**src/rtl/bram_ctrl_pkg.sv**
```systemverilog
// Shared definitions for the bram front-end: data/block geometry, FSM states
// and the address-width helper used to size ports from NUM_BLOCKS.
package bram_ctrl_pkg;

  localparam int unsigned DATA_W      = 16;
  localparam int unsigned BLOCK_WORDS = 256;

  typedef enum logic {
    ST_CLEAR,
    ST_RUN
  } state_t;

  function automatic int unsigned addr_width(input int unsigned num_blocks);
    return 8 + $clog2(num_blocks);
  endfunction

endpackage

```
**src/rtl/rr_arbiter.sv**
```systemverilog
// Combinational round-robin pick: first asserted request at or above ptr,
// wrapping modulo N. Produces a one-hot grant plus the winner's index.
module rr_arbiter #(
  parameter int unsigned N  = 2,
  parameter int unsigned PW = (N > 1) ? $clog2(N) : 1
) (
  input  logic [N-1:0]  req,
  input  logic [PW-1:0] ptr,
  output logic [N-1:0]  gnt,
  output logic [PW-1:0] winner,
  output logic          any_gnt
);

  int unsigned idx;

  always_comb begin
    gnt     = '0;
    winner  = '0;
    any_gnt = 1'b0;
    idx     = 0;
    for (int unsigned k = 0; k < N; k++) begin
      idx = (32'(ptr) + k) % N;
      if (!any_gnt && req[idx[PW-1:0]]) begin
        any_gnt             = 1'b1;
        winner              = idx[PW-1:0];
        gnt[idx[PW-1:0]]    = 1'b1;
      end
    end
  end

endmodule

```
**src/rtl/bram_arbiter.sv**
```systemverilog
// Shares one bram between NUM_REQ requesters: round-robin grant of one
// read or write per cycle, read-response routing, optional zero-fill.
module bram_arbiter
  import bram_ctrl_pkg::*;
#(
  parameter int unsigned NUM_REQ        = 2,
  parameter int unsigned NUM_BLOCKS     = 16,
  parameter int unsigned CLEAR_ON_RESET = 1,
  localparam int unsigned AW            = addr_width(NUM_BLOCKS)
) (
  input  logic                      clk,
  input  logic                      rst_n,
  input  logic [NUM_REQ-1:0]        req,
  input  logic [NUM_REQ-1:0]        req_we,
  input  logic [NUM_REQ*AW-1:0]     req_addr,
  input  logic [NUM_REQ*DATA_W-1:0] req_wdata,
  output logic [NUM_REQ-1:0]        gnt,
  output logic [NUM_REQ-1:0]        rsp_valid,
  output logic [DATA_W-1:0]         rsp_data,
  output logic                      ready,
  output logic                      mem_rd_en,
  output logic                      mem_wr_en,
  output logic [AW-1:0]             mem_rd_addr,
  output logic [AW-1:0]             mem_wr_addr,
  output logic [DATA_W-1:0]         mem_data_in,
  input  logic [DATA_W-1:0]         mem_data_out,
  input  logic                      mem_valid_out
);

  localparam int unsigned DEPTH = BLOCK_WORDS * NUM_BLOCKS;
  localparam int unsigned PW    = (NUM_REQ > 1) ? $clog2(NUM_REQ) : 1;

  state_t          state, state_nxt;
  logic [AW-1:0]   clr_cnt;
  logic [PW-1:0]   rr_ptr;
  logic [PW-1:0]   rd_owner;
  logic            rd_owner_vld;

  logic [NUM_REQ-1:0] arb_gnt;
  logic [PW-1:0]      arb_winner;
  logic               arb_any;
  logic               grant;
  logic               grant_rd;

  rr_arbiter #(
    .N  (NUM_REQ),
    .PW (PW)
  ) u_rr_arbiter (
    .req     (req),
    .ptr     (rr_ptr),
    .gnt     (arb_gnt),
    .winner  (arb_winner),
    .any_gnt (arb_any)
  );

  assign grant    = rst_n && (state == ST_RUN) && arb_any;
  assign grant_rd = grant && !req_we[arb_winner];

  always_comb begin
    state_nxt   = state;
    gnt         = '0;
    rsp_valid   = '0;
    rsp_data    = '0;
    ready       = 1'b0;
    mem_rd_en   = 1'b0;
    mem_wr_en   = 1'b0;
    mem_rd_addr = '0;
    mem_wr_addr = '0;
    mem_data_in = '0;

    // Everything visible is gated by rst_n so outputs go quiet in the same
    // cycle reset is asserted, not one edge later.
    if (rst_n) begin
      case (state)
        ST_CLEAR: begin
          mem_wr_en   = 1'b1;
          mem_wr_addr = clr_cnt;
          if (clr_cnt == AW'(DEPTH - 1))
            state_nxt = ST_RUN;
        end
        ST_RUN: begin
          ready = 1'b1;
          if (arb_any) begin
            gnt = arb_gnt;
            if (req_we[arb_winner]) begin
              mem_wr_en   = 1'b1;
              mem_wr_addr = req_addr[arb_winner*AW +: AW];
              mem_data_in = req_wdata[arb_winner*DATA_W +: DATA_W];
            end else begin
              mem_rd_en   = 1'b1;
              mem_rd_addr = req_addr[arb_winner*AW +: AW];
            end
          end
        end
        default: state_nxt = ST_RUN;
      endcase

      rsp_data = mem_data_out;
      if (rd_owner_vld)
        rsp_valid[rd_owner] = mem_valid_out;
    end
  end

  always_ff @(posedge clk) begin
    if (!rst_n) begin
      state        <= (CLEAR_ON_RESET != 0) ? ST_CLEAR : ST_RUN;
      clr_cnt      <= '0;
      rr_ptr       <= '0;
      rd_owner     <= '0;
      rd_owner_vld <= 1'b0;
    end else begin
      state        <= state_nxt;
      rd_owner_vld <= grant_rd;
      if (state == ST_CLEAR)
        clr_cnt <= clr_cnt + 1'b1;
      if (grant)
        rr_ptr <= (32'(arb_winner) == NUM_REQ - 1) ? '0 : arb_winner + 1'b1;
      if (grant_rd)
        rd_owner <= arb_winner;
    end
  end

endmodule

```
**config.mk**
```make
export PLATFORM = asap7
export DESIGN_NAME = bram_arbiter
export DESIGN_NICKNAME = d
export VERILOG_FILES = /design/src/rtl/bram_ctrl_pkg.sv /design/src/rtl/rr_arbiter.sv /design/src/rtl/bram_arbiter.sv
export SDC_FILE = /design/constraint.sdc
export NUM_CORES = 1
export LEC_CHECK = 0
export ABC_AREA = 1
export BUFFER_PORTS_ARGS = -buffer_cell BUFx2_ASAP7_75t_R
export CORE_ASPECT_RATIO = 0.8
export CORE_UTILIZATION = 48
export CORNER = BC
export CTS_CLUSTER_DIAMETER = 40
export DETAILED_ROUTE_END_ITERATION = 6
export PLACE_DENSITY = 0.95
export SLEW_MARGIN = 5
export SYNTH_ARGS = -nofsm -noshare
export SYNTH_HDL_FRONTEND = slang
export SYNTH_SLANG_ARGS = --single-unit
```
**constraint.sdc**
```tcl
# times in ps, capacitances in fF
create_clock -name clk -period 329 [get_ports clk]
set_input_delay 0 -clock clk [delete_from_list [all_inputs] [get_ports clk]]
set_output_delay 0 -clock clk [all_outputs]
set_load 2 [all_outputs]
```
**asap7_excerpts/config.mk**
```make
# Excerpt of asap7/config.mk
# A value set with ?= is a default, which the design's own settings replace.
export DONT_USE_CELLS          = *x1p*_ASAP7* *xp*_ASAP7*
export DONT_USE_CELLS          += SDF* ICG*
export PLACE_DENSITY ?= 0.60
export MIN_ROUTING_LAYER       ?= M2
export MIN_CLK_ROUTING_LAYER   ?= M4
export MAX_ROUTING_LAYER       ?= M7
```
**asap7_excerpts/tech.lef**
```lef
# Excerpt of asap7/lef/asap7_tech_1x_201209.lef
LAYER M1
  TYPE ROUTING ;
  DIRECTION VERTICAL ;
  PITCH 0.036 ;
  WIDTH 0.018 ;
END M1
LAYER M2
  TYPE ROUTING ;
  DIRECTION HORIZONTAL ;
  WIDTH 0.018 ;
  PITCH 0.045 0.036 ;
END M2
LAYER M3
  TYPE ROUTING ;
  DIRECTION VERTICAL ;
  PITCH 0.036 ;
  WIDTH 0.018 ;
END M3
LAYER M4
  TYPE ROUTING ;
  DIRECTION HORIZONTAL ;
  PITCH 0.048 ;
  WIDTH 0.024 ;
END M4
LAYER M5
  TYPE ROUTING ;
  DIRECTION VERTICAL ;
  PITCH 0.048 ;
  WIDTH 0.024 ;
END M5
LAYER M6
  TYPE ROUTING ;
  DIRECTION HORIZONTAL ;
  PITCH 0.064 ;
  WIDTH 0.032 ;
END M6
LAYER M7
  TYPE ROUTING ;
  DIRECTION VERTICAL ;
  PITCH 0.064 ;
  WIDTH 0.032 ;
  TYPE ROUTING ;
  DIRECTION VERTICAL ;
END M7
# Excerpt of asap7/lef/asap7sc7p5t_28_R_1x_220121a.lef
SITE asap7sc7p5t
  CLASS CORE ;
  SIZE 0.054 BY 0.270 ;
END asap7sc7p5t
```
**asap7_excerpts/setRC.tcl**
```tcl
# Excerpt of asap7/setRC.tcl
# Resistance in kohm and capacitance in fF, per um of wire. Final timing uses extracted values instead.
set_layer_rc -layer M2 -resistance 4.62311E-02 -capacitance 1.84542E-01
set_layer_rc -layer M3 -resistance 3.63251E-02 -capacitance 1.53955E-01
set_layer_rc -layer M4 -resistance 2.03083E-02 -capacitance 1.89434E-01
set_layer_rc -layer M5 -resistance 1.93005E-02 -capacitance 1.71593E-01
set_layer_rc -layer M6 -resistance 1.18619E-02 -capacitance 1.76146E-01
set_layer_rc -layer M7 -resistance 1.25311E-02 -capacitance 1.47030E-01
set_wire_rc -signal -resistance 3.23151E-02 -capacitance 1.73323E-01
set_wire_rc -clock -resistance 5.13971E-02 -capacitance 1.44549E-01
```
**asap7_excerpts/cells.lib**
```liberty
/* Excerpt of the cell library that the flow read, with its values unchanged. It holds, for a
   selection of cell families, the type with the most instances after synthesis of the first run.
   Some cells of the worst setup path after layout of the first run are included. Some of that
   path's arcs have their delay table, with only the index points near the path's slews and loads.
   Where several tables fit an arc's edges, the slowest sets its delay; tables that set no delay on
   this path are left out. The other tables are samples, cut to their first index points. All files
   have the units and conditions of the first. Everything else is left out. */
/* asap7/lib/NLDM/asap7sc7p5t_AO_RVT_FF_nldm_211120.lib.gz */
library (asap7sc7p5t_AO_RVT_FF_nldm_211120) {
  delay_model : table_lookup;
  capacitive_load_unit (1,ff);
  leakage_power_unit : "1pW";
  time_unit : "1ps";
  voltage_unit : "1V";
  nom_temperature : 0;
  nom_voltage : 0.77;
  operating_conditions (PVT_0P77V_0C) {
    process : 1;
    temperature : 0;
    voltage : 0.77;
  }
  cell (AO21x1_ASAP7_75t_R) {
    area : 0.08748;
    leakage_power () {
      value : 82.0151;
    }
    pin (Y) {
      direction : output;
      function : "(A1 * A2) + (B)";
      max_capacitance : 46.08;
    }
    pin (A1) {
      direction : input;
      capacitance : 0.620008;
    }
    pin (A2) {
      direction : input;
      capacitance : 0.634173;
    }
    pin (B) {
      direction : input;
      capacitance : 0.634463;
    }
  }
}
/* asap7/lib/NLDM/asap7sc7p5t_INVBUF_RVT_FF_nldm_220122.lib.gz */
library (asap7sc7p5t_INVBUF_RVT_FF_nldm_211120) {
  lu_table_template (delay_template_7x7_x1) {
    variable_1 : input_net_transition;
    variable_2 : total_output_net_capacitance;
  }
  cell (BUFx2_ASAP7_75t_R) {
    area : 0.0729;
    pin (Y) {
      direction : output;
      function : "A";
      max_capacitance : 92.16;
      timing () {
        related_pin : "A";
        timing_sense : positive_unate;
        timing_type : combinational;
        cell_fall (delay_template_7x7_x1) {
          index_1 ("5, 10");
          index_2 ("1.44, 2.88");
          values ( \
            "13.3951, 15.6055", \
            "15.033, 17.2451" \
          );
        }
      }
    }
    pin (A) {
      direction : input;
      capacitance : 0.577042;
    }
  }
  cell (INVx1_ASAP7_75t_R) {
    area : 0.04374;
    leakage_power () {
      value : 32.6162;
    }
    pin (Y) {
      direction : output;
      function : "!A";
      max_capacitance : 46.08;
    }
    pin (A) {
      direction : input;
      capacitance : 0.683716;
    }
  }
  cell (INVx3_ASAP7_75t_R) {
    area : 0.0729;
    pin (Y) {
      direction : output;
      function : "!A";
      max_capacitance : 92.16;
      timing () {
        related_pin : "A";
        timing_sense : negative_unate;
        timing_type : combinational;
        cell_fall (delay_template_7x7_x1) {
          index_1 ("20, 40, 80");
          index_2 ("2.88, 5.76, 11.52, 23.04");
          values ( \
            "8.23703, 11.5694, 16.7122, 25.6521", \
            "10.3766, 14.8628, 21.7159, 32.1808", \
            "12.9761, 18.9832, 28.1473, 41.9186" \
          );
        }
      }
    }
    pin (A) {
      direction : input;
      capacitance : 1.95945;
    }
  }
}
/* asap7/lib/NLDM/asap7sc7p5t_OA_RVT_FF_nldm_211120.lib.gz */
library (asap7sc7p5t_OA_RVT_FF_nldm_211120) {
  lu_table_template (delay_template_7x7_x1) {
    variable_1 : input_net_transition;
    variable_2 : total_output_net_capacitance;
  }
  cell (OA21x2_ASAP7_75t_R) {
    area : 0.10206;
    leakage_power () {
      value : 118.393;
    }
    pin (Y) {
      direction : output;
      function : "(A1 * B) + (A2 * B)";
      max_capacitance : 92.16;
    }
    pin (A1) {
      direction : input;
      capacitance : 0.618357;
    }
    pin (A2) {
      direction : input;
      capacitance : 0.64849;
    }
    pin (B) {
      direction : input;
      capacitance : 0.636321;
    }
  }
  cell (OAI21x1_ASAP7_75t_R) {
    area : 0.11664;
    pin (Y) {
      direction : output;
      function : "(!A1 * !A2) + (!B)";
      max_capacitance : 46.08;
      timing () {
        related_pin : "B";
        timing_sense : negative_unate;
        timing_type : combinational;
        when : "(!A1 * A2)";
        cell_rise (delay_template_7x7_x1) {
          index_1 ("40, 80");
          index_2 ("1.44, 2.88, 5.76");
          values ( \
            "12.2873, 16.1448, 22.1334", \
            "16.3835, 21.5228, 29.6533" \
          );
        }
      }
    }
    pin (A1) {
      direction : input;
      capacitance : 1.23921;
    }
    pin (A2) {
      direction : input;
      capacitance : 1.07892;
    }
    pin (B) {
      direction : input;
      capacitance : 1.37889;
    }
  }
}
/* asap7/lib/NLDM/asap7sc7p5t_SIMPLE_RVT_FF_nldm_211120.lib.gz */
library (asap7sc7p5t_SIMPLE_RVT_FF_nldm_250407) {
  lu_table_template (delay_template_7x7) {
    variable_1 : input_net_transition;
    variable_2 : total_output_net_capacitance;
  }
  power_lut_template (power_template_7x7) {
    variable_1 : input_transition_time;
    variable_2 : total_output_net_capacitance;
  }
  cell (AND2x2_ASAP7_75t_R) {
    area : 0.08748;
    cell_leakage_power : 91.3895;
    leakage_power () {
      value : 91.3895;
    }
    pin (Y) {
      direction : output;
      function : "(A * B)";
      max_capacitance : 92.16;
      timing () {
        related_pin : "A";
        timing_sense : positive_unate;
        timing_type : combinational;
        cell_fall (delay_template_7x7) {
          index_1 ("20, 40");
          index_2 ("1.44, 2.88");
          values ( \
            "19.8157, 22.0731", \
            "25.0816, 27.4386" \
          );
        }
      }
    }
    pin (A) {
      direction : input;
      capacitance : 0.565527;
    }
    pin (B) {
      direction : input;
      capacitance : 0.577011;
    }
  }
  cell (NAND2x1_ASAP7_75t_R) {
    area : 0.08748;
    cell_leakage_power : 73.0228;
    leakage_power () {
      value : 73.0228;
    }
    pin (Y) {
      direction : output;
      function : "(!A) + (!B)";
      max_capacitance : 46.08;
      internal_power () {
        related_pin : "B";
        rise_power (power_template_7x7) {
          index_1 ("5, 10, 20");
          index_2 ("0.72, 1.44, 2.88");
          values ( \
            "0.258992, 0.283162, 0.305277", \
            "0.236216, 0.257186, 0.281577", \
            "0.228164, 0.240709, 0.257539" \
          );
        }
      }
    }
    pin (A) {
      direction : input;
      capacitance : 1.07898;
    }
    pin (B) {
      direction : input;
      capacitance : 1.08055;
    }
  }
  cell (NAND3x2_ASAP7_75t_R) {
    area : 0.2916;
    pin (Y) {
      direction : output;
      function : "(!A) + (!B) + (!C)";
      max_capacitance : 92.16;
      timing () {
        related_pin : "B";
        timing_sense : negative_unate;
        timing_type : combinational;
        cell_rise (delay_template_7x7) {
          index_1 ("40, 80");
          index_2 ("2.88, 5.76");
          values ( \
            "21.7182, 26.8286", \
            "29.4715, 36.1475" \
          );
        }
      }
    }
    pin (A) {
      direction : input;
      capacitance : 2.8911;
    }
    pin (B) {
      direction : input;
      capacitance : 2.82094;
    }
    pin (C) {
      direction : input;
      capacitance : 2.6173;
    }
  }
  cell (NOR2x2_ASAP7_75t_R) {
    area : 0.1458;
    pin (Y) {
      direction : output;
      function : "(!A * !B)";
      max_capacitance : 92.16;
      timing () {
        related_pin : "B";
        timing_sense : negative_unate;
        timing_type : combinational;
        cell_fall (delay_template_7x7) {
          index_1 ("40, 80, 160");
          index_2 ("5.76, 11.52, 23.04, 46.08");
          values ( \
            "20.1329, 28.7236, 42.6161, 69.531", \
            "26.023, 37.358, 54.6758, 82.4575", \
            "33.7411, 48.7668, 71.5415, 106.529" \
          );
        }
      }
    }
    pin (A) {
      direction : input;
      capacitance : 2.10831;
    }
    pin (B) {
      direction : input;
      capacitance : 2.22658;
    }
  }
}
/* asap7/lib/NLDM/asap7sc7p5t_SEQ_RVT_FF_nldm_220123.lib */
library (asap7sc7p5t_SEQ_RVT_FF_nldm_220123) {
  lu_table_template (delay_template_7x7) {
    variable_1 : input_net_transition;
    variable_2 : total_output_net_capacitance;
  }
  cell (DFFHQNx1_ASAP7_75t_R) {
    area : 0.2916;
    pin (QN) {
      direction : output;
      function : "IQN";
      max_capacitance : 46.08;
      timing () {
        related_pin : "CLK";
        timing_sense : non_unate;
        timing_type : rising_edge;
        cell_rise (delay_template_7x7) {
          index_1 ("10, 20, 40");
          index_2 ("11.52, 23.04");
          values ( \
            "69.1807, 99.5755", \
            "71.7458, 102.15", \
            "75.4545, 105.863" \
          );
        }
      }
    }
    pin (CLK) {
      direction : input;
      capacitance : 0.52201;
    }
    pin (D) {
      direction : input;
      capacitance : 0.62135;
    }
    ff (IQN,IQNN) {
      clocked_on : "CLK";
      next_state : "!D";
    }
  }
}
```
# ---- Word-level counts from Yosys, hierarchy flattened
# Index checks and enable logic that the tools add are counted.
dict set report word_totals {
  output_inout_bits 63
  input_bits 79
  regBits 16
}
dict set report classes {
  multipliers 1
  bitwise 3
  muxes 49
  addsub 3
  eq_ne 1
  n_reduce_logical 9
  n_lt_le_gt_ge 7
  shifts 2
}
# cell count
set op_table {}
lappend op_table {{two-way mux 12 bit} 7}
lappend op_table {{two-way mux 16 bit} 5}
lappend op_table {{variable part select 32 x 6 -> 16 bit} 1}
lappend op_table {{two-way mux 1 bit} 25}
lappend op_table {{one-hot mux 12 bit (2 select lines)} 1}
lappend op_table {{variable part select 24 x 6 -> 12 bit} 1}
lappend op_table {{two-way mux 2 bit} 7}
lappend op_table {{adder 12 x 1 -> 12 bit, second input constant} 1}
lappend op_table {{== test 12 bit, second input constant} 1}
lappend op_table {{less-than comparator 1 x 2 -> 1 bit, second input constant} 4}
lappend op_table {{logical AND 1 bit} 7}
lappend op_table {{demux 1 bit (select 1 bit)} 3}
lappend op_table {{>= comparator 1 bit, second input constant} 3}
lappend op_table {{multiplier 1 x 2 -> 3 bit, second input constant} 1}
lappend op_table {{adder 1 bit, second input constant} 2}
lappend op_table {{AND 2 bit} 1}
lappend op_table {{logical NOT 1 bit} 2}
lappend op_table {{OR 2 bit} 1}
lappend op_table {{one-hot mux 1 bit (2 select lines)} 1}
lappend op_table {{NOT 1 bit} 1}

# ---- Depth between registers and ports, before layout
# Gate-level depths: netlist of the first run.
dict set report logic_depth {
  word_depth 12
  mapped_depth 7
  depth_no_buf 7
}

# ---- Hierarchy
# From an unflattened synthesis of the first run, not the netlist that was laid out.
dict set report unflattened {
  hier_cells 265
  hier_area_um2 28.504
}
# module seq_area_each_um2 instances area_each_um2 cells_per_inst
set modules_own_cells {}
lappend modules_own_cells {bram_arbiter 4.666 1 27.848 258}
lappend modules_own_cells {rr_arbiter 0.000 1 0.656 7}

# ---- Worst setup path after synthesis of the first run
# No wires, ideal clock.
dict set report synth_timing {
  path_type {register -> output}
  from {reg rr_ptr}
  to {out mem_wr_addr[10]}
  required_ps 329.0
  slack_ps 166.1
  arrival_time_ps 162.9
  path_stages_with_launch 8
  cell_sequence {DFFHQNx1 -> NAND2x2 -> NAND2x2 -> NAND2x2 -> AOI21x1 -> BUFx4f -> NAND2x1 -> AOI21x1}
}
dict set report synth_between {
  elab_chain_cells 12
}
# item line_no
set synth_rtl {}
lappend synth_rtl {{start, declared} bram_arbiter.sv:35} ;# logic [PW-1:0] rr_ptr;
lappend synth_rtl {{start signal, assigned} bram_arbiter.sv:117} ;# rr_ptr <= (32'(arb_winner) == NUM_REQ - 1) ? '0 : arb_winner + 1'b1;
lappend synth_rtl {{two-way mux 1 bit (implied by the code) (2 in a row)} rr_arbiter.sv:23} ;# if (!any_gnt && req[idx[PW-1:0]]) begin
lappend synth_rtl {{two-way mux 1 bit} rr_arbiter.sv:23}
lappend synth_rtl {{logical NOT 1 bit} rr_arbiter.sv:23}
lappend synth_rtl {{logical AND 1 bit} rr_arbiter.sv:23}
lappend synth_rtl {{two-way mux 1 bit} rr_arbiter.sv:23}
lappend synth_rtl {{multiplier 1 x 2 -> 3 bit or two-way mux 1 bit (tied branches)} {bram_arbiter.sv:87, bram_arbiter.sv:85}}
lappend synth_rtl {{variable part select 24 x 6 -> 12 bit or two-way mux 1 bit (tied branches)} {bram_arbiter.sv:87, bram_arbiter.sv:85}}
lappend synth_rtl {{two-way mux 12 bit} bram_arbiter.sv:85} ;# if (req_we[arb_winner]) begin
lappend synth_rtl {{two-way mux 12 bit *} bram_arbiter.sv:83} ;# if (arb_any) begin
lappend synth_rtl {{one-hot mux 12 bit (2 select lines) *} bram_arbiter.sv:74} ;# case (state)
lappend synth_rtl {{two-way mux 12 bit *} bram_arbiter.sv:73} ;# if (rst_n) begin
lappend synth_rtl {{end, declared} bram_arbiter.sv:24} ;# output logic [AW-1:0] mem_wr_addr,
# Mark *: on every way between the ends. The rest lies on a longest branch, timed or not. The select of a mux whose other input is x is not followed.

# ---- Final worst setup path of the first run
dict set report layout_timing {
  from {reg state}
  to {out mem_rd_addr[8]}
}
dict set report layout_between {
  elab_chain_cells 2
}
# item line_no
set layout_rtl {}
lappend layout_rtl {{start, declared} bram_arbiter.sv:33} ;# state_t state, state_nxt;
lappend layout_rtl {{start signal, assigned} bram_arbiter.sv:106} ;# state <= (CLEAR_ON_RESET != 0) ? ST_CLEAR : ST_RUN;
lappend layout_rtl {{start signal, assigned} bram_arbiter.sv:112} ;# state <= state_nxt;
lappend layout_rtl {{two-way mux 12 bit} bram_arbiter.sv:74}
lappend layout_rtl {{two-way mux 12 bit} bram_arbiter.sv:73}
lappend layout_rtl {{end, declared} bram_arbiter.sv:23} ;# output logic [AW-1:0] mem_rd_addr,
# Every way passes these cells.

# ---- Use of the excerpt's cells after synthesis of the first run
# cell count area_um2
set synth_cells_by_type {}
lappend synth_cells_by_type {NAND2x1 44 3.849}
lappend synth_cells_by_type {AND2x2 30 2.624}
lappend synth_cells_by_type {INVx1 28 1.225}
lappend synth_cells_by_type {AO21x1 19 1.662}
lappend synth_cells_by_type {OA21x2 18 1.837}
lappend synth_cells_by_type {OAI21x1 17 1.983}
lappend synth_cells_by_type {DFFHQNx1 16 4.666}
lappend synth_cells_by_type {BUFx2 12 0.875}
lappend synth_cells_by_type {NAND3x2 1 0.292}
lappend synth_cells_by_type {NOR2x2 1 0.146}
lappend synth_cells_by_type {INVx3 1 0.073}
lappend synth_cells_by_type {{types not in the excerpt (16)} 81 8.311}
lappend synth_cells_by_type {{all cells} 268 27.542}

# ---- Cell delays on the worst setup path of the routed design of the first run
# With extracted wires. A load is pins plus wire; the timer also models wire resistance, so a delay can differ from the table's value at that load.
dict set report layout_path_start {
  path_type {register -> output}
  launch_clock_arrival_ps 32.6
}
# cell pins edge_in_out wire_delay_in_ps input_slew_ps output_load_fF arc_delay_ps
set layout_path_arcs {}
lappend layout_path_arcs {DFFHQNx1 CLK->QN rise->rise 0.0 21.0 13.45 76.8}
lappend layout_path_arcs {INVx2 A->Y rise->fall 0.3 88.6 8.43 29.5}
lappend layout_path_arcs {OAI21x1 B->Y fall->rise 0.8 42.0 5.29 21.2}
lappend layout_path_arcs {NOR2x2 B->Y rise->fall 0.7 45.4 15.79 33.4}
lappend layout_path_arcs {NAND3x2 B->Y fall->rise 2.4 52.0 4.06 26.2}
lappend layout_path_arcs {INVx3 A->Y rise->fall 0.4 28.3 9.24 15.6}
lappend layout_path_arcs {AND2x2 A->Y fall->fall 1.8 24.3 1.04 20.3}
lappend layout_path_arcs {BUFx2 A->Y fall->fall 0.1 6.6 2.74 15.7}
dict set report layout_capture {
  arrival_time_ps 278.2
  required_ps 329.0
  slack_ps 50.8
}

==> metrics.cfg, run 1 <==
[run_status]
status=complete, no violations

[cts]
clockRootBuffer=BUFx2_ASAP7_75t_R
cts.hold.buffers_added=4
clockBufferDepth=2
cts-htree-levels=1
cts.repair_timing.setup_buffer_count=0
cts.repair.resized=0
worstSkewPairLatency_ps=33
numClockSinks=16
clk_transition_reported_paths_ps=21
number_of_buffers_inserted_during_clock_tree_synthesis=3
tritoncts=done

[floorplanning]
chipHeight_um=8.774
ios=142
core_area_um2=54.59
rows=24
die_w_um=10.47
effective_utilization_at_floorplan_pct=50.45
fp.dieArea_um2=91.85

[placed_design]
dpl_worst_slack_ps=90.89
number_of_placed_instances_with_taps_included=442
dpl.hpwl_um=662.9
buffer_ports.inserted=141
standard_cell_area_after_detailed_placement_um2=38.00
gp_congestion=0.5637

[drt]
vias_per_cell=6.122
ant_nets=0
detail_route.drc_violations=0
detail_route.iter0.violations=42
routed_wirelength_um=770
routed-via-count=2749
routedWlPerCell_um=1.715
firstDrtPassIters=4

[worst_setup_path]
timing.critical_path.fanout_max=18
cp-start-kind=flop
required_ps=329
critical_path_class=reg -> out
cp_data_arrival_time_ps=278
timing.critical_path.to_type=output port
reg2reg_setup_slack_ps=104

[sta]
rsz0062_at_grt=false
slew-limit-headroom_pct=68.00
timing.final.crit_share_pct=84.57
final-hold-violation-count=0
setup_viol=0
tns_ps=0
holdWs_ps=5.122
final-max-slew-violation-count=0
finalClockSkew_ps=3.279
final_critical_path_setup_slack_ps=50.78
max_freq_mhz=3594
finalCriticalPeriod_ps=278.2
worst_slew_pin_slew_ps=102.4

[synth]
synthesis.area_um2=27.54
syn-num-nets=347
synth.ff_latch_count=16
ys_dominant_reg_cell=DFFHQNx1_ASAP7_75t_R
number_of_distinct_standard_cells_referenced_by_the_synthesized_netlist=27
post_synth.cell_area_avg_um2=0.1028
synth.yosys.seq_area_share_pct=16.94
synth_warnings=1
post_synth_arst_share_pct=0
synthCells=268

[global_routing]
number_of_global_route_vias_before_repair=2725
grt_first_pass_wirelength_mm=1.235
grt_max_degree=30
overflow=0
global_route.usage.total_pct=10.26

[finish]
post_route_cells_drive_above_1_share_pct=52.62
total_area_of_sequential_cells_um2=4.666
stdcell_count=449
layout.nets=482
layout.core_utilization_pct=70.54
multiInputGateArea_um2=20.06
fillers=288
area_growth_pct=39.81
antenna-diode-count=0
design_area_um2=38.51

[power_and_ir_drop]
power_per_cell_area_mw_per_mm2=4954
max-vdd-ir-drop_mv=1.384
totalPowerFinal_uw=190.8
cellLeakagePower_nw=24.36

[min_path]
hold_path.class=in -> reg

[job]
total_of_max_cap_violations=0

[critical path, stage by stage, from the launching register on]
cell	delay [ps]
DFFHQNx1_ASAP7_75t_R	77
INVx2_ASAP7_75t_R	29
OAI21x1_ASAP7_75t_R	21
NOR2x2_ASAP7_75t_R	33
NAND3x2_ASAP7_75t_R	26
INVx3_ASAP7_75t_R	16
AND2x2_ASAP7_75t_R	20
BUFx2_ASAP7_75t_R	16
[synth_stat cells (3+ instances only)]
cell	instances	area (µm²)
AND2x2_ASAP7_75t_R	30	2.624
AND3x1_ASAP7_75t_R	22	1.925
AO21x1_ASAP7_75t_R	19	1.662
AOI21x1_ASAP7_75t_R	18	2.100
BUFx2_ASAP7_75t_R	12	0.8748
DFFHQNx1_ASAP7_75t_R	16	4.666
INVx1_ASAP7_75t_R	28	1.225
NAND2x1_ASAP7_75t_R	44	3.849
NAND2x2_ASAP7_75t_R	3	0.4374
NOR2x1_ASAP7_75t_R	18	1.575
OA21x2_ASAP7_75t_R	18	1.837
OAI21x1_ASAP7_75t_R	17	1.983
OR2x2_ASAP7_75t_R	4	0.3499
[placed cells by master (no fill, tap or decap)]
cell type / n
DFFHQNx1_ASAP7_75t_R: 16
AND3x1_ASAP7_75t_R: 22
AO21x1_ASAP7_75t_R: 19
NAND3x2_ASAP7_75t_R: 1
INVx3_ASAP7_75t_R: 1
OR4x1_ASAP7_75t_R: 1
BUFx2_ASAP7_75t_R: 148
NAND2x2_ASAP7_75t_R: 3
OA211x2_ASAP7_75t_R: 2
NAND2x1_ASAP7_75t_R: 44
OA21x2_ASAP7_75t_R: 18
AND4x1_ASAP7_75t_R: 2
AOI211x1_ASAP7_75t_R: 1
AOI21x1_ASAP7_75t_R: 18
BUFx3_ASAP7_75t_R: 1
OR2x2_ASAP7_75t_R: 4
OR3x1_ASAP7_75t_R: 1
AND2x2_ASAP7_75t_R: 30
INVx1_ASAP7_75t_R: 28
NAND3x1_ASAP7_75t_R: 2
NOR2x2_ASAP7_75t_R: 1
NOR2x1_ASAP7_75t_R: 18
NOR3x1_ASAP7_75t_R: 1
BUFx6f_ASAP7_75t_R: 1
INVx2_ASAP7_75t_R: 1
OAI21x1_ASAP7_75t_R: 17
[final timing paths]
check / from / to / depth (start not counted)
max: state$_SDFF_PN0_ / mem_rd_addr[8] / 7
min: rst_n / clr_cnt[5]$_SDFFE_PN0N_ / 2
max reg2reg: state$_SDFF_PN0_ / rd_owner$_SDFFE_PN0P_ / 6
min reg2reg: clr_cnt[6]$_SDFFE_PN0N_ / clr_cnt[6]$_SDFFE_PN0N_ / 1
[cells by family (layout without fill, tap and decap cells)]
logic type             after synthesis  in the layout  share of synthesized area (%)
buffers and inverters               47            180                          10.22
AOI/OAI and AO/OA                   75             75                          29.01
DFF                                 16             16                          16.94
and+or+nand+nor                    130            130                          43.83
[where the power goes]
part	internal [mW]	switching [mW]	total, mW
logic	0.0414	0.0390	0.0804
registers	0.0741	0.00130	0.0754
clock network	0.0125	0.0225	0.0350
total	0.128	0.0629	0.191
[sequential cells by signal, summed over array words and instances (netlist names)]
| name | count |
|---|---|
| rr_ptr | 1 |
| rd_owner | 1 |
| rd_owner_vld | 1 |
| state | 1 |
| clr_cnt | 12 |
[metal layers]
metal	global-route usage (%)	routed length (µm)	part of all wire, %
M4	6.951	124	16
M7	0	0	0
M2	20.33	252	33
M6	0	0	0
M3	19.58	341	44
M5	3.333	52	6.8
[final cells by class]
class	instances	area share, %
multi-input cells	205	52.10
repair buffers	147	28.06
well taps	48	3.635
flip-flops and latches	16	12.12
clock buffers	3	0.5680
inverters	30	3.521
(Power assumes the default switching activity.)
==> run 2: changes to the inputs <==
--- a/config.mk
+++ b/config.mk
@@ -5,14 +5,14 @@
 export SDC_FILE = /design/constraint.sdc
 export NUM_CORES = 1
 export LEC_CHECK = 0
-export ABC_AREA = 1
+export ABC_AREA = 0
 export BUFFER_PORTS_ARGS = -buffer_cell BUFx2_ASAP7_75t_R
 export CORE_ASPECT_RATIO = 0.8
-export CORE_UTILIZATION = 48
+export CORE_UTILIZATION = 46
 export CORNER = BC
 export CTS_CLUSTER_DIAMETER = 40
 export DETAILED_ROUTE_END_ITERATION = 6
-export PLACE_DENSITY = 0.95
+export PLACE_DENSITY = 0.93
 export SLEW_MARGIN = 5
 export SYNTH_ARGS = -nofsm -noshare
 export SYNTH_HDL_FRONTEND = slang
==> constraint.sdc (replaced) <==
# times in ps, capacitances in fF
create_clock -name clk -period 290 [get_ports clk]
set_input_delay 0 -clock clk [delete_from_list [all_inputs] [get_ports clk]]
set_output_delay 0 -clock clk [all_outputs]
set_load 2 [all_outputs]
==> run 2 against run 1 <==
  * Sequential cell count stayed put
  * Area after synthesis is 6.6% higher
  * Critical endpoint is now mem_rd_addr[1]
  * Total power increased by 23%
  * Critical path type unchanged
  * Non-clock buffer count up 6
  * Combinational power up 24%
  * Cell count up 4.0%
  * Setup slack got worse by 6.6 ps
  * Wire length up 9.0%
==> metrics.cfg, run 2 <==
[run_status]
status=complete, no violations

[cts]
worstSkewPairLatency_ps=33  ; about the same
cts-htree-levels=1  ; unchanged
clockBufferDepth=2  ; unchanged
tritoncts=done
number_of_buffers_inserted_during_clock_tree_synthesis=3  ; unchanged
clockRootBuffer=BUFx2_ASAP7_75t_R
clk_transition_reported_paths_ps=21  ; about the same
numClockSinks=16  ; unchanged

[placed_design]
dpl_worst_slack_ps=83.26  ; -7.625 ps
dpl.hpwl_um=665.8  ; +0.44%
buffer_ports.inserted=141  ; unchanged
gp_congestion=0.5424  ; -3.8%

[synth]
synth.top_cells.by_area=DFFHQNx1_ASAP7_75t_R (16%), AND2x2_ASAP7_75t_R (15%), OA21x2_ASAP7_75t_R (14%)
synthesis.area_um2=29.35  ; +6.6%
ys_dominant_reg_cell=DFFHQNx1_ASAP7_75t_R
synth.largest_area_cell=DFFHQNx1_ASAP7_75t_R
post_synth_arst_share_pct=0  ; unchanged
synth.ff_latch_count=16  ; unchanged
syn-num-nets=363  ; +4.6%
post_synth.cell_area_avg_um2=0.1033  ; +0.56%
number_of_distinct_standard_cells_referenced_by_the_synthesized_netlist=28  ; +3.7%
synth_common_cells=AND2x2_ASAP7_75t_R (49), OA21x2_ASAP7_75t_R (41), AND3x1_ASAP7_75t_R (35)
synth_warnings=1  ; unchanged
synthCells=284  ; +6.0%
synth.yosys.seq_area_share_pct=15.90  ; -1.0 points
post-synth-top-area-fraction_pct=15.90  ; -1.0 points
yosys.cell_count.top_type=AND2x2_ASAP7_75t_R

[worst_setup_path]
required_ps=290  ; -39 ps
crit-reg2reg-launch=rr_ptr$_SDFFE_PN0P_
reg2reg_setup_slack_ps=79  ; -24 ps
r2r.worst_path.cells=6  ; unchanged
timing.critical_path.to_type=output port
worst_r2r_endpoint=rd_owner$_SDFFE_PN0P_
cp-start-kind=flop
critical_path_class=reg -> out
timing.critical_path.fanout_max=13  ; -5
cp_data_arrival_time_ps=246  ; -32 ps

[min_path]
hold-path-endpoint=state$_SDFF_PN0_
hold_path_startpoint=rst_n
min_path_cells=5  ; +3
hold_path.class=in -> reg

[sta]
finalCriticalPeriod_ps=245.8
slew-limit-headroom_pct=68.02  ; about the same
worst_slew_pin_slew_ps=102.3  ; -0.06471 ps
final_critical_path_setup_slack_ps=44.15  ; -6.627 ps
tns_ps=0  ; unchanged
final-hold-violation-count=0  ; unchanged
timing.final.crit_share_pct=84.77
final-max-slew-violation-count=0  ; unchanged
setup_viol=0  ; unchanged
rsz0062_at_grt=false
max_freq_mhz=4068
finalClockSkew_ps=2.325  ; -0.9538 ps

[floorplanning]
rows=26  ; +8.3%
core_area_um2=62.17  ; +14%
fp.dieArea_um2=99.94  ; +8.8%
chipHeight_um=9.144  ; +4.2%
die_w_um=10.93  ; +4.4%
ios=142  ; unchanged
effective_utilization_at_floorplan_pct=47.21  ; -3.2 points

[global_routing]
grt_first_pass_wirelength_mm=1.346  ; +9.0%
grt_max_degree=47  ; +57%
global_route.usage.total_pct=10.08  ; -0.17 points
overflow=0  ; unchanged
number_of_global_route_vias_before_repair=3001  ; +10%

[drt]
detail_route.iter0.violations=127  ; +200%
ant_nets=0  ; unchanged
detail_route.drc_violations=0  ; unchanged
firstDrtPassIters=4  ; unchanged
routedWlPerCell_um=1.797  ; +4.8%
vias_per_cell=6.760  ; +10%
routed-via-count=3157  ; +15%
routed_wirelength_um=839  ; +9.0%

[power_and_ir_drop]
power_per_cell_area_mw_per_mm2=5814  ; +17%
cellLeakagePower_nw=27.37  ; +12%
max-vdd-ir-drop_mv=2.117  ; +53%
totalPowerFinal_uw=235.4  ; +23%

[finish]
largest_register_ffs=12  ; unchanged
post_route_cells_drive_above_1_share_pct=64.58  ; +12 points
largest-register=clr_cnt
leading_cell_type_in_the_layout_fill_and_taps_excluded=BUFx2_ASAP7_75t_R
mostFrequentLayoutCells=BUFx2_ASAP7_75t_R (150), AND2x2_ASAP7_75t_R (49), OA21x2_ASAP7_75t_R (41)
antenna-diode-count=0  ; unchanged
area_growth_pct=37.95
layout.nets=495  ; +2.7%

[job]
total_of_max_cap_violations=0  ; unchanged

-- run 2: cell count changes after synthesis, sizes merged, moves of 4 or more --
cell   change
AO32      +12
INV        -9
AND2      +19
AND3      +14
AOI21     -14
OAI21     -12
NOR2       +8
OR5        +4
OR4        +4
NAND2     -43
BUF        +9
OA21      +23
-- run 2: metal layers --
layer	routed length (µm)	track usage [%]
M6	0	0
M3	384	18.82
M7	0	0
M2	260	19.51
M5	79	5.252
M4	114	5.927
-- run 2: cell type report --
type	instances	area [µm²]
Inverter	21	0.9477
Timing Repair Buffer	153	11.30
Multi-Input combinational cell	221	21.72
Fill cell	318	21.68
Clock buffer	4	0.3353
Tap cell	52	1.516
Sequential cell	16	4.666
-- run 2: stage by stage --
stage	hold slack [ps]	cell area (µm²)	util, %	cells
after detailed placement	19.27	39.72	63.88	457
after global routing	8.685	40.49	65.13	467
after global placement	19.43	39.72	63.88	457
after floorplan	3.575	29.35	-	284
final	7.948	40.49	65.13	467
after CTS	5.861	40.49	65.13	467
-- run 2: cells by family (layout without fill, tap and decap cells) --
family                 Yosys count  in the layout  share of synthesized area [%]
AO/OA/AOI/OAI                   85             85                          30.15
flip-flops                      16             16                          15.90
AND/OR/NAND/NOR                133            133                          42.23
buffers and inverters           47            178                          10.08
XOR/XNOR                         3              3                          1.639
-- run 2: worst max-delay path by stage --
stage	slack (ps)	cells past startpoint	start	end
after floorplan	110	4	clr_cnt[6]$_SDFFE_PN0N_	clr_cnt[11]$_SDFFE_PN0N_
after global placement	85	6	rr_ptr$_SDFFE_PN0P_	mem_rd_addr[1]
after detailed placement	83	6	rr_ptr$_SDFFE_PN0P_	mem_rd_addr[1]
after CTS	44	6	rr_ptr$_SDFFE_PN0P_	mem_rd_addr[1]
after global routing	37	6	rr_ptr$_SDFFE_PN0P_	mem_data_in[0]
final	44	6	rr_ptr$_SDFFE_PN0P_	mem_rd_addr[1]
-- run 2: critical path: stages, from the launching register on --
cell and delay [ps]:
DFFHQNx1_ASAP7_75t_R 44, AND2x2_ASAP7_75t_R 31, OA21x2_ASAP7_75t_R 25, OR4x1_ASAP7_75t_R 53, BUFx6f_ASAP7_75t_R 30, NOR2x1_ASAP7_75t_R 10
BUFx2_ASAP7_75t_R 15
-- run 2: where the power goes --
group / switching, mW / internal (mW)
clock network: 0.0275 / 0.0223
logic: 0.0442 / 0.0553
registers: 0.00208 / 0.0840
total: 0.0738 / 0.162
-- run 2: timing repair --
| action | 4_1_cts | 5_1_grt |
|---|---|---|
| hold buffers | 6 | 0 |
| setup buffers | 0 | 0 |
| endpoints found under the hold margin | 4 | 0 |
| gates resized for setup | 0 | 0 |
==> run 3: changes to the inputs <==
--- a/config.mk
+++ b/config.mk
@@ -5,10 +5,10 @@
 export SDC_FILE = /design/constraint.sdc
 export NUM_CORES = 1
 export LEC_CHECK = 0
-export ABC_AREA = 0
+export ABC_AREA = 1
 export BUFFER_PORTS_ARGS = -buffer_cell BUFx2_ASAP7_75t_R
 export CORE_ASPECT_RATIO = 0.8
-export CORE_UTILIZATION = 46
+export CORE_UTILIZATION = 45
 export CORNER = BC
 export CTS_CLUSTER_DIAMETER = 40
 export DETAILED_ROUTE_END_ITERATION = 6
==> constraint.sdc (replaced) <==
# times in ps, capacitances in fF
create_clock -name clk -period 260 [get_ports clk]
set_input_delay 0 -clock clk [delete_from_list [all_inputs] [get_ports clk]]
set_output_delay 0 -clock clk [all_outputs]
set_load 2 [all_outputs]
==> run 3 against run 2 <==
  * First-iteration DRC count fell by 80%
  * Critical path depth rose by 2
  * Sequential cell count did not move
  * Clock skew barely moved
  * Largest power group unchanged
  * Clock power rose by 11%
  * Sequential share of layout area rose by 0.42 points
  * Setup slack got worse by 23 ps
  * Highest routed layer unchanged
  * Core utilization rose by 1.4 points
  * Register-to-register slack improved by 6 ps
  * Hold slack got worse by 4.4 ps
==> metrics.cfg, run 3 (synthesis gave the netlist of run 1 again) <==
[sta]
max_freq_mhz=4185
tns_ps=0  ; unchanged
final-hold-violation-count=0  ; unchanged
finalClockSkew_ps=2.331  ; +0.006140 ps
worst_slew_pin_slew_ps=98.33  ; -4.012 ps
finalCriticalPeriod_ps=239.0
slew-limit-headroom_pct=69.27  ; +1.3 points
holdWs_ps=3.560  ; -4.387 ps
rsz0062_at_grt=false
setup_viol=0  ; unchanged
final-max-slew-violation-count=0  ; unchanged
timing.final.crit_share_pct=91.91

[worst_setup_path]
cp_data_arrival_time_ps=239  ; -7 ps
timing.critical_path.to_type=output port
critical_path_class=reg -> out
cp-start-kind=flop
required_ps=260  ; -30 ps
timing.critical_path.fanout_max=26  ; +13

[global_routing]
gr-max-usage-layer=M3
overflow=0  ; unchanged
grt_util_m4_pct=5.295  ; -0.63 points
number_of_global_route_vias_before_repair=2725  ; -9.2%
grtUsagem2_pct=17.70  ; -1.8 points
global_route.usage.total_pct=9.304  ; -0.78 points
grt_first_pass_wirelength_mm=1.157  ; -14%
grt_use_m3_pct=18.12  ; -0.70 points
grt_max_degree=30  ; -36%

[power_and_ir_drop]
max-vdd-ir-drop_mv=2.152  ; +1.6%
pwr-share-comb_pct=40.5  ; -1.8 points
cell_internal_pwr_uw=172.1  ; +6.5%
cellLeakagePower_nw=24.79  ; -9.4%
power_per_cell_area_mw_per_mm2=6486  ; +12%
power.share.clock_pct=21.8  ; +0.6 points
switchingPower_uw=81.19  ; +10%
share_seq_of_total_power_pct=37.7  ; +1.1 points
power.switching_fraction_pct=32.05  ; +0.70 points

[floorplanning]
chipHeight_um=8.997  ; -1.6%
ios=142  ; unchanged
die_w_um=10.75  ; -1.7%
effective_utilization_at_floorplan_pct=46.93  ; -0.28 points
fp.dieArea_um2=96.68  ; -3.3%
core_area_um2=58.68  ; -5.6%
rows=25  ; -3.8%

[finish]
leading_cell_type_in_the_layout_fill_and_taps_excluded=BUFx2_ASAP7_75t_R
antenna-diode-count=0  ; unchanged
post_route_cells_drive_above_1_share_pct=53.32  ; -11 points
mostFrequentLayoutCells=BUFx2_ASAP7_75t_R (148), NAND2x1_ASAP7_75t_R (44), AND2x2_ASAP7_75t_R (30)
layout.nets=487  ; -1.6%
largest-register=clr_cnt
area_growth_pct=41.82
largest_register_ffs=12  ; unchanged

[cts]
cts-htree-levels=1  ; unchanged
clockRootBuffer=BUFx2_ASAP7_75t_R
numClockSinks=16  ; unchanged
worstSkewPairLatency_ps=32  ; about the same
number_of_buffers_inserted_during_clock_tree_synthesis=3  ; unchanged
clockBufferDepth=2  ; unchanged
clk_transition_reported_paths_ps=21  ; about the same
tritoncts=done
cts.repair.resized=0  ; unchanged

[run_status]
status=complete, no violations

[drt]
routedWlPerCell_um=1.619  ; -9.9%
firstDrtPassIters=3  ; -1
ant_nets=0  ; unchanged
routed_wirelength_um=740  ; -12%
detail_route.drc_violations=0  ; unchanged
detail_route.iter0.violations=26  ; -80%
vias_per_cell=6.028  ; -11%
routed-via-count=2755  ; -13%

[min_path]
hold_path.class=in -> reg

[placed_design]
gp_congestion=0.5595  ; +3.2%
buffer_ports.inserted=141  ; unchanged
dpl.hpwl_um=630.3  ; -5.3%

[job]
total_of_max_cap_violations=0  ; unchanged

## run 3: cell types whose count changed in the layout (fill, tap and decap cells not counted), moves of 4 or more
cell / delta
AND3x1_ASAP7_75t_R: -13
NOR2x2_ASAP7_75t_R: -7
AOI21x1_ASAP7_75t_R: +14
AND2x2_ASAP7_75t_R: -19
OAI21x1_ASAP7_75t_R: +12
OA21x2_ASAP7_75t_R: -23
AO32x1_ASAP7_75t_R: -12
OR5x1_ASAP7_75t_R: -4
NAND2x1_ASAP7_75t_R: +40
INVx1_ASAP7_75t_R: +9
## run 3: path summary, 6_finish.rpt
path	start	end	slack (ps)	depth (start not counted)
max reg2reg	state$_SDFF_PN0_	rd_owner$_SDFFE_PN0P_	85	6
max	rr_ptr$_SDFFE_PN0P_	mem_wr_addr[4]	21	8
min	req_we[0]	rd_owner_vld$_SDFF_PN0_	4	5
min reg2reg	clr_cnt[6]$_SDFFE_PN0N_	clr_cnt[6]$_SDFFE_PN0N_	41	1
## run 3: power by group through the flow
| stage | registers [mW] | clock network (mW) | logic (mW) |
|---|---|---|---|
| finish | 0.0954 | 0.0552 | 0.103 |
| global route | 0.0954 | 0.0591 | 0.107 |
| CTS | 0.0954 | 0.0557 | 0.102 |
| detailed placement | 0.0991 | 0 | 0.100 |
| global placement | 0.0990 | 0 | 0.0986 |
| floorplan | 0.0989 | 0 | 0.0646 |
## run 3: critical path, cell delays in order (launching register included)
cell and delay (ps):
DFFHQNx1_ASAP7_75t_R 48, NAND2x2_ASAP7_75t_R 25, NAND2x2_ASAP7_75t_R 14, BUFx3_ASAP7_75t_R 35, NAND2x1_ASAP7_75t_R 21, OAI21x1_ASAP7_75t_R 13
NAND2x1_ASAP7_75t_R 14, AOI21x1_ASAP7_75t_R 8, BUFx2_ASAP7_75t_R 18
## run 3: stage by stage
stage | setup WS, ps | cells | utilization (%) | power [mW] | area, µm²
final | 21.04 | 457 | 66.56 | 0.2533 | 39.06
after global routing | 11.68 | 457 | 66.56 | 0.2615 | 39.06
after CTS | 11.19 | 454 | 66.11 | 0.2526 | 38.80
after detailed placement | 49.74 | 446 | 65.04 | 0.1991 | 38.17
after global placement | 54.09 | 446 | 65.04 | 0.1976 | 38.17
after floorplan | 97.11 | 268 | - | 0.1635 | 27.54
## run 3: per-layer routing
metal  part of all wire [%]  wire (µm)  up-vias
M1                        -          -     1144
M2                       31        233     1287
M3                       45        334      228
M4                       14        103       96
M5                      9.3         69        0
M6                        0          0        0
M7                        0          0        -
## run 3: layout make-up
class	instances	area, µm²
clock buffer	4	0.3353
fill	313	19.62
inverter	30	1.356
multi-input combinational	205	20.06
sequential	16	4.666
tap	50	1.458
timing repair buffer	152	11.18
## run 3: timing repair
item | in CTS | in global routing
setup buffers | 0 | 3
hold buffers | 4 | 0
endpoints found under the hold margin | 3 | 0
endpoints found under the setup margin | 0 | 2
